<file path="src/rtl/serial_arith_defs_pkg.sv">
// Shared definitions for the serial arithmetic datapaths: FSM state
// encodings and the default operand width.
package serial_arith_defs;

    localparam int DEF_WIDTH = 8;
    localparam int DEF_CNT_W = 5;

    typedef enum logic [1:0] {
        IDLE = 2'd0,
        RUN  = 2'd1,
        DONE = 2'd2
    } state_t;

endpackage

</file>
<file path="src/rtl/serial_subbit_sub_subbit.sv">
// One-bit full-subtractor cell, gate-level twin of the 1-bit adder cell.
module subbit (
    input  logic a,
    input  logic b,
    input  logic bi,
    output logic d,
    output logic bo
);

    logic t, na, nt, p, q;

    xor g_x1 (t, a, b);
    xor g_x2 (d, t, bi);
    not g_n1 (na, a);
    and g_a1 (p, na, b);
    not g_n2 (nt, t);
    and g_a2 (q, nt, bi);
    or  g_o1 (bo, p, q);

endmodule

</file>
<file path="src/rtl/serial_subbit_sub.sv">
// Bit-serial two's-complement subtractor: diff = a - b, LSB first, one bit
// per clock, with start/done handshake and registered result flags.
module serial_subbit_sub
    import serial_arith_defs::*;
#(
    parameter int WIDTH = DEF_WIDTH,
    parameter int CNT_W = DEF_CNT_W
) (
    input  logic             clk,
    input  logic             rst,
    input  logic             start,
    input  logic [WIDTH-1:0] a,
    input  logic [WIDTH-1:0] b,
    output logic             busy,
    output logic             done,
    output logic [WIDTH-1:0] diff,
    output logic             borrow_out,
    output logic             ovf
);

    state_t           state, state_nxt;
    logic [WIDTH-1:0] sa, sb, res;
    logic [CNT_W-1:0] cnt;
    logic             br, a_msb, b_msb;
    logic             d, bo;
    logic             last, accept;

    subbit u_cell (
        .a  (sa[0]),
        .b  (sb[0]),
        .bi (br),
        .d  (d),
        .bo (bo)
    );

    assign last = (cnt == CNT_W'(WIDTH - 1));

    always_comb begin
        state_nxt = state;
        busy      = 1'b0;
        done      = 1'b0;
        accept    = 1'b0;
        case (state)
            IDLE: begin
                if (start) begin
                    accept    = 1'b1;
                    state_nxt = RUN;
                end
            end
            RUN: begin
                busy = 1'b1;
                if (last) state_nxt = DONE;
            end
            DONE: begin
                done = 1'b1;
                if (start) begin
                    accept    = 1'b1;
                    state_nxt = RUN;
                end else begin
                    state_nxt = IDLE;
                end
            end
            default: state_nxt = IDLE;
        endcase
    end

    always_ff @(posedge clk or posedge rst) begin
        if (rst) state <= IDLE;
        else     state <= state_nxt;
    end

    // Working result register is separate from diff so the published result
    // stays stable while the next operation runs.
    always_ff @(posedge clk or posedge rst) begin
        if (rst) begin
            sa         <= '0;
            sb         <= '0;
            res        <= '0;
            br         <= 1'b0;
            cnt        <= '0;
            a_msb      <= 1'b0;
            b_msb      <= 1'b0;
            diff       <= '0;
            borrow_out <= 1'b0;
            ovf        <= 1'b0;
        end else if (accept) begin
            sa    <= a;
            sb    <= b;
            br    <= 1'b0;
            cnt   <= '0;
            a_msb <= a[WIDTH-1];
            b_msb <= b[WIDTH-1];
        end else if (state == RUN) begin
            sa  <= {1'b0, sa[WIDTH-1:1]};
            sb  <= {1'b0, sb[WIDTH-1:1]};
            res <= {d, res[WIDTH-1:1]};
            br  <= bo;
            cnt <= cnt + 1'b1;
            if (last) begin
                diff       <= {d, res[WIDTH-1:1]};
                borrow_out <= bo;
                ovf        <= (a_msb ^ b_msb) & (a_msb ^ d);
            end
        end
    end

endmodule
</file>
<file path="config.mk">
export PLATFORM = ihp-sg13g2
export DESIGN_NAME = serial_subbit_sub
export DESIGN_NICKNAME = d
export VERILOG_FILES = /design/src/rtl/serial_arith_defs_pkg.sv /design/src/rtl/serial_subbit_sub_subbit.sv /design/src/rtl/serial_subbit_sub.sv
export SDC_FILE = /design/constraint.sdc
export NUM_CORES = 1
export LEC_CHECK = 0
export ABC_AREA = 1
export BUFFER_PORTS_ARGS = -buffer_cell sg13g2_buf_2
export CAP_MARGIN = 15
export CORE_MARGIN = 24
export CORE_UTILIZATION = 35
export CTS_BUF_LIST = sg13g2_buf_16
export CTS_CLUSTER_DIAMETER = 100
export DETAILED_ROUTE_END_ITERATION = 8
export GPL_ROUTABILITY_DRIVEN = 0
export SYNTH_ARGS = -nofsm -noshare
export SYNTH_HDL_FRONTEND = slang
export SYNTH_SLANG_ARGS = --single-unit
</file>
<file path="constraint.sdc">
create_clock -name clk -period 1.1 [get_ports clk]
set_input_delay 0.22 -clock clk [delete_from_list [all_inputs] [get_ports clk]]
set_output_delay 0.22 -clock clk [all_outputs]
set_load 0.05 [all_outputs]
</file>
==> run_results.csv, run 1 <==
group,metric,value,unit
status,run_status,"finished clean",
timing,fin_crit_sh,89.1,%
placed_design,numPortBuffers,30,
timing,fmax,1.02,GHz
finish,final_nets,272,
route,wl_metal2,3240,um
route,drtIter0Drc,51,
yosys,yosysMostFrequentCell,"dfrbpq_1",
worst_setup_path,crit_type,"reg -> reg",
worst_setup_path,startpoint_type,"register",
clock_network,cts_resized,0,
clock_network,cts_buffers,9,
finish,diodes,0,
route,dr_wl_metal4,25,um
worst_setup_path,cp-endpoint,"sa[5]",
placed_design,dp_hpwl,4380,um
worst_setup_path,r2r_end,"sa[5]",
route,drc,0,
timing,worstMarginPinSlew,0.242,ns
flow_run,maxCapViolCount,0,
route,top_layer,"Metal4",
yosys,synth-seq-cells,43,
yosys,syn_area_per_cell,16.9,sq um
route,drtAntennaViolNets,0,
clock_network,clkLatencyLatePin,0.16,ns
global_route,grt_usage,3.88,%
timing,skew,0.00504,ns
yosys,synth_top_flop_cell,"dfrbpq_1",
worst_setup_path,crit_path_end_kind,"register",
worst_setup_path,critPathRequiredTime,1.11,ns
die,rows,25,
route,wl_per_cell,22.4,um
clock_network,cts_setup_buffers,0,
timing,setup_viol,0,
route,num_vias,1404,
power_and_ir_drop,power_density,1620,nW/um^2
yosys,synth_cells,198,
timing,rsz0062_at_grt,"no",
finish,n_fill_cell,572,
timing,tns,0,ns
timing,maxSlewViolCount,0,
power_and_ir_drop,max-vdd-ir-drop,21.2,mV
timing,drv_fanout,0,
global_route,grt_pass1_wl,9150,um
die,dieArea,21200,sq um
clock_network,htree_levels,3,
clock_network,cts_hold_buf,0,
clock_network,clockRootBuffer,"buf_16",
clock_network,clk_pin_slew,0.02,ns
global_route,antenna_found_initial,0,
yosys,ys_types,18,
power_and_ir_drop,power.leakage,336,nW
yosys,yosysWarnings,1,
die,die_h,146,um
global_route,grt_pass1_vias,1463,
global_route,grt.overflow.total,0,
worst_setup_path,r2r_cells,6,
worst_setup_path,crit_start,"state[0]",
timing,hold_ws,0.239,ns
hold_path,hp-class,"in -> reg",
finish,drive_gt1_share,19.5,%
finish,regArea,2110,sq um
die,core_area,9210,sq um
yosys,synth_nets,217,
timing,min_period,0.980,ns
route,dr.pass1.iters,4,
global_route,grt_start_max_net_pins,9,
worst_setup_path,crit_fanout,8,
route,vias_per_cell,5.48,
route,wirelength,5740,um
timing,slew-limit-headroom,90.3,%
die,fp.dieW,146,um
clock_network,cts_buffer_depth,2,
timing,hold_viol_final,0,
yosys,synth_top_area_cell,"dfrbpq_1",
die,io-pin-count,31,
yosys,synth.yosys.seq_area_share,63.0,%
worst_setup_path,r2r_start,"state[0]",
clock_network,cts_tree,"built",
yosys,synth_common_cells,"dfrbpq_1 (43), inv_1 (37), nand2_1 (28)",
finish,multi_input_area,976,sq um
yosys,synthTopCellsByArea,"dfrbpq_1 (63%), o21ai_1 (6.2%), nand2_1 (6.1%)",
die,n_tap_cell,0,
die,start_util,36.3,%
worst_setup_path,cp.arrival,0.99,ns
hold_path,holdPathStages,3,
clock_network,clock_sinks,43,
worst_setup_path,regToRegSetupSlack,0.12,ns
yosys,syn-cell-area,3350,sq um
finish,syn_to_final_growth,25.0,%
yosys,synth_top_cell_area_share,63.0,%
route,metal3_length,2470,um
==> cell usage in the layout (no fill, tap or decap) <==
cell type	netlist	layout
dfrbpq_1	43	43
inv_1	37	41
buf_2	2	37
nand2_1	28	28
o21ai_1	23	23
nor2_1	19	19
buf_1	6	14
a21oi_1	9	9
buf_16	0	9
a221oi_1	7	7
nand3_1	6	6
a22oi_1	5	5
nor3_1	5	5
nand2b_1	2	2
nor2b_1	2	2
nor2_2	1	1
nor3_2	1	1
nor4_1	1	1
xor2_1	1	1
inv_2	0	1
buf_8	0	1
==> kinds of logic (layout without fill, tap and decap cells) <==
group	after synthesis	in the layout	share of synthesized area, %
AND/OR/NAND/NOR	65	65	15.4
buffers and inverters	45	103	7.86
AO/OA/AOI/OAI	44	44	13.3
flip-flops	43	43	63.0
XOR/XNOR	1	1	0.434
==> final cells by class <==
type,instances,area share (%)
clock buffers,9,9.76
repair buffers,52,11.0
flip-flops and latches,43,50.4
clock inverters,5,0.651
multi-input cells,110,23.3
inverters,37,4.86
==> how the worst min path moves through the flow <==
stage,from,endpoint,slack (ns)
3_3_place_gp,res[4],res[3],0.27
4_1_cts,a[7],sa[7],0.23
5_1_grt,a[7],a_msb,0.23
3_5_place_dp,res[4],res[3],0.28
6_report,a[7],sa[7],0.24
2_1_floorplan,res[3],res[2],0.27
==> power by group <==
group	total, mW	internal (mW)	switching [mW]
clock network	1.69	1.20	0.490
logic	1.73	0.609	1.12
registers	3.34	3.13	0.213
==> routing by layer <==
| layer | global-route usage [%] | vias to the layer above |
|---|---|---|
| Metal4 | 0 | 0 |
| Metal1 | - | 792 |
| Metal5 | 0 | - |
| Metal3 | 6.05 | 4 |
| Metal2 | 9.93 | 608 |
==> registers in the layout, indices dropped and copies added (netlist names) <==
| name | flops |
|---|---|
| diff | 8 |
| sa | 8 |
| sb | 8 |
| res | 7 |
| cnt | 5 |
| state | 2 |
| a_msb | 1 |
| b_msb | 1 |
| borrow_out | 1 |
| br | 1 |
| ovf | 1 |
==> metrics by stage <==
step           instances  util, %  setup slack (ns)  cell area, sq um  power (mW)
2_1_floorplan        198        -             0.162              3350        4.53
3_3_place_gp         242     40.7             0.116              3740        5.06
3_5_place_dp         242     40.7            0.0772              3740        5.10
4_1_cts              256     45.4            0.0802              4180        6.82
5_1_grt              256     45.4           0.00253              4180        7.12
6_report             256     45.4             0.120              4180        6.76
==> critical path: stages, from the launching register on <==
cell and delay, ns:
dfrbpq_1 0.18, inv_1 0.06, nor2_2 0.04, buf_2 0.10
buf_2 0.13, buf_1 0.15, a221oi_1 0.18
(Power assumes the default switching activity.)
==> run 2, diff against run 1 <==
- CORE_ASPECT_RATIO: not set -> 2
==> run 2 against run 1 <==
Against the previous run:
- utilization rose by 1.2 points
- global-route usage rose by 0.49 points
- critical path depth increased by 2
- largest cell class unchanged
- largest power group unchanged
==> run_results.csv, run 2 (synthesis results as in run 1) <==
group,metric,value,unit
timing,fin_crit_sh,91.8,%
power_and_ir_drop,power.leakage,331,nW
worst_setup_path,startpoint_type,"register",
clock_network,cts_buffer_depth,2,
finish,diodes,0,
global_route,antenna_found_initial,0,
worst_setup_path,crit_type,"reg -> reg",
clock_network,clock_sinks,43,
finish,drive_gt1_share,21.2,%
die,start_util,36.6,%
die,fp.dieW,117,um
global_route,grt.overflow.total,0,
die,io-pin-count,31,
worst_setup_path,critPathRequiredTime,1.14,ns
route,vias_per_cell,5.52,
route,dr.pass1.iters,4,
timing,tns,0,ns
hold_path,hp-class,"in -> reg",
clock_network,htree_levels,3,
status,run_status,"finished clean",
flow_run,maxCapViolCount,0,
route,wirelength,6350,um
clock_network,cts_buffers,9,
timing,setup_viol,0,
route,wl_per_cell,24.4,um
timing,rsz0062_at_grt,"no",
clock_network,cts_hold_buf,0,
worst_setup_path,crit_start,"state[0]",
global_route,grt_start_max_net_pins,9,
clock_network,clk_pin_slew,0.02,ns
worst_setup_path,crit_family,"simple AND/OR/NAND/NOR gates",
die,dieArea,21800,sq um
finish,syn_to_final_growth,27.5,%
placed_design,numPortBuffers,30,
finish,mostFrequentLayoutCells,"dfrbpq_1 (42), inv_1 (40), buf_2 (35)",
power_and_ir_drop,internal_power,4.98,mW
placed_design,preCtsSetupSlack,0.0596,ns
worst_setup_path,cp.buffers_inverters,3,
power_and_ir_drop,switching_share,27.3,%
timing,maxSlewViolCount,0,
worst_setup_path,crit_path_end_kind,"register",
power_and_ir_drop,p_comb_share,26.5,%
timing,min_period,1.01,ns
worst_setup_path,max_stage_delay,0.19,ns
timing,worstMarginPinSlew,0.225,ns
power_and_ir_drop,power_density,1610,nW/um^2
route,dr_wl_metal4,51,um
placed_design,dp_hpwl,4890,um
route,num_vias,1434,
timing,slew-limit-headroom,91.0,%
finish,reg_top3,"diff: 8 flops, sa: 8 flops, sb: 8 flops",
route,top_layer,"Metal4",
timing,drv_fanout,0,
global_route,grt_usage,4.38,%
global_route,grt_pass1_vias,1557,
worst_setup_path,cp.arrival,1.05,ns
power_and_ir_drop,p_seq_share,48.8,%
route,metal3_length,2480,um
power_and_ir_drop,p_sw,1.87,mW
die,core_area,9140,sq um
clock_network,clockRootBuffer,"buf_16",
worst_setup_path,r2r_start,"state[0]",
finish,final_common_cell,"dfrbpq_1",
die,rows,35,
worst_setup_path,crit_fanout,8,
route,wl_metal2,3810,um
timing,fmax,0.991,GHz
global_route,grt_pass1_wl,10000,um
timing,setup_ws,0.0905,ns
timing,hold_viol_final,0,
route,drtAntennaViolNets,0,
power_and_ir_drop,power.share.clock,24.6,%
timing,skew,0.00178,ns
worst_setup_path,crit_slowest_cell,"dfrbpq_2",
route,drc,0,
die,n_tap_cell,0,
hold_path,worstHoldStart,"b[7]",
route,drtIter0Drc,91,
power_and_ir_drop,max-vdd-ir-drop,16.2,mV
worst_setup_path,path_cells,"inv_2, nor2_2, nand3_1, nor3_2, buf_8, buf_4, nand2b_1, nand2_1",
die,die_h,186,um
clock_network,clkLatencyLatePin,0.16,ns
finish,final_nets,276,
clock_network,cts_tree,"built",
run 2: cell types whose count changed in the layout (fill, tap and decap cells not counted), sizes merged:
cell  change
buf       +4
run 2: path summary, 6_finish.rpt:
kind	end	slack [ns]	cells after the start
max	ovf	0.09	8
min	b_msb	0.24	3
max reg2reg	ovf	0.09	8
min reg2reg	res[2]	0.29	2
max in group asynchronous	a_msb	0.46	3
min in group asynchronous	state[0]	0.35	2
run 2: metal layers:
layer / GRT usage, % / vias up
Metal1: - / 799
Metal2: 12.7 / 626
Metal3: 5.75 / 9
Metal4: 0 / 0
Metal5: 0 / -
run 2: area by class of cell:
class,count,area (sq um)
inverters,37,205
multi-input cells,110,976
flip-flops and latches,43,2110
fillers,557,4880
clock inverters,5,27.2
repair buffers,56,541
clock buffers,9,408
run 2: tightest hold or removal path: cells and delay by family:
| kind | cells | cell delay, ns |
|---|---|---|
| buffers and inverters | 1 | 0.06 |
| AND/OR/NAND/NOR | 1 | 0.05 |
| AO/OA/AOI/OAI | 1 | 0.04 |
run 2: what timing repair did:
action,4_1_cts,5_1_grt
endpoints found under the setup margin,1,11
pin swaps,0,3
gates resized for setup,1,6
setup buffers,0,2
run 2: through the flow:
step	power, mW	utilization (%)	instances	cell area (sq um)	hold WS (ns)
2_1_floorplan	4.53	-	198	3350	0.268
6_report	6.85	46.6	260	4270	0.243
3_3_place_gp	5.11	41.5	244	3800	0.274
3_5_place_dp	5.15	41.5	244	3800	0.280
4_1_cts	6.87	46.3	258	4230	0.231
5_1_grt	7.20	46.6	260	4270	0.237
run 2: power by group through the flow:
stage / combinational [mW] / sequential, mW / clock, mW
detailed placement: 1.79 / 3.36 / 0
CTS: 1.81 / 3.35 / 1.71
global route: 2.04 / 3.41 / 1.76
floorplan: 0.941 / 3.58 / 0
global placement: 1.75 / 3.36 / 0
finish: 1.82 / 3.35 / 1.69
==> run 3, diff against run 2 <==
- CORE_UTILIZATION: 35 -> 40
==> run 3 against run 2 <==
Against the previous run:
- sequential share of layout area down 0.19 points
- maximum frequency down 2.5%
- combinational power about the same
- final cell count up 1.5%
- hold slack better by 0.00074 ns
- sequential power about the same
- global-route usage up 0.13 points
- routed wire length down 4.5%
- final area up 0.38%
==> run_results.csv, run 3 (synthesis results as in run 1) <==
group,metric,value,unit
timing,hold_viol_final,0,
timing,fmax,0.966,GHz
route,wl_per_cell,23.0,um
clock_network,clkLatencyLatePin,0.16,ns
worst_setup_path,cp.arrival,1.07,ns
power_and_ir_drop,power.leakage,259,nW
global_route,grt_pass1_vias,1472,
route,metal3_length,2230,um
global_route,grt_pass1_wl,9260,um
placed_design,preCtsSetupSlack,-0.0222,ns
timing,hold_ws,0.243,ns
global_route,antenna_found_initial,0,
worst_setup_path,startpoint_type,"register",
die,n_tap_cell,0,
worst_setup_path,crit_type,"reg -> reg",
clock_network,cts_hold_buf,0,
die,rows,33,
route,wl_metal2,3760,um
finish,final_nets,280,
finish,drive_gt1_share,21.6,%
timing,slew-limit-headroom,90.5,%
die,die_h,177,um
clock_network,clock_sinks,43,
die,fp.dieW,113,um
die,dieArea,20000,sq um
route,vias_per_cell,5.48,
global_route,grt_usage,4.51,%
route,drtIter0Drc,88,
timing,setup_ws,0.0650,ns
clock_network,clockRootBuffer,"buf_16",
placed_design,dp.cells,247,
finish,syn_to_final_growth,28.0,%
clock_network,clk_pin_slew,0.02,ns
worst_setup_path,regToRegSetupSlack,0.06,ns
global_route,grt_start_max_net_pins,9,
clock_network,cts_buffer_depth,2,
timing,skew,0.00322,ns
timing,maxSlewViolCount,0,
placed_design,numPortBuffers,30,
hold_path,hp-class,"in -> reg",
global_route,grt.overflow.total,0,
route,num_vias,1447,
clock_network,cts_buffers,9,
route,drtAntennaViolNets,0,
status,run_status,"finished clean",
route,top_layer,"Metal4",
route,dr_wl_metal4,68,um
worst_setup_path,crit_fanout,8,
timing,min_period,1.04,ns
finish,final_common_cell,"dfrbpq_1",
power_and_ir_drop,power_density,1590,nW/um^2
timing,worstMarginPinSlew,0.238,ns
finish,diodes,0,
worst_setup_path,crit_path_end_kind,"register",
timing,setup_viol,0,
timing,drv_fanout,0,
clock_network,htree_levels,3,
timing,fin_crit_sh,94.1,%
route,drc,0,
die,io-pin-count,31,
die,start_util,41.7,%
route,dr.pass1.iters,4,
finish,layout.cells.non_filler,264,
clock_network,cts_tree,"built",
finish,mostFrequentLayoutCells,"dfrbpq_1 (42), inv_1 (40), buf_2 (38)",
placed_design,dp_hpwl,4780,um
flow_run,maxCapViolCount,0,
worst_setup_path,critPathRequiredTime,1.13,ns
finish,reg_top3,"diff: 8 flops, sa: 8 flops, sb: 8 flops",
die,core_area,8020,sq um
route,wirelength,6060,um
power_and_ir_drop,max-vdd-ir-drop,17.7,mV
run 3: path summary, 6_finish.rpt:
check / startpoint / end / depth (start not counted)
max: state[0] / borrow_out / 8
min: b[7] / b_msb / 3
max reg2reg: state[0] / borrow_out / 8
min reg2reg: res[7] / res[6] / 2
max in group asynchronous: rst / diff[7] / 3
min in group asynchronous: rst / diff[2] / 2
run 3: cell type report:
type                    count  area (sq um)
clock buffers               9           408
inverters                  37           209
fillers                   463          3740
multi-input cells         110           985
flip-flops and latches     43          2110
repair buffers             60           544
clock inverters             5          27.2
run 3: metal layers:
metal	vias to the layer above	global-route usage, %
Metal3	10	5.83
Metal4	0	0
Metal5	-	0
Metal1	811	-
Metal2	626	13.1
run 3: what timing repair did:
action,in CTS,in global routing
setup buffers,0,4
endpoints found under the setup margin,0,11
resized for setup,0,12
run 3: power breakdown:
part | internal, mW | switching [mW] | total (mW)
Clock | 1.20 | 0.477 | 1.68
Sequential | 3.13 | 0.215 | 3.35
Combinational | 0.631 | 1.16 | 1.79
run 3: critical path: stages, from the launching register on:
cell and delay [ns]:
dfrbpq_2 0.20, inv_4 0.03, nor2_2 0.09, nand3_1 0.14, nor3_2 0.14, buf_2 0.13
buf_8 0.09, nand2_1 0.05, o21ai_1 0.04
run 3: stage by stage:
step                area [sq um]  setup TNS (ns)  utilization [%]  power (mW)
floorplan                   3350               0                -        4.53
global placement            3780         -0.0292             47.1        5.07
detailed placement          3780         -0.0503             47.1        5.11
CTS                         4210               0             52.5        6.81
global route                4280        -0.00746             53.4        7.18
finish                      4280               0             53.4        6.82
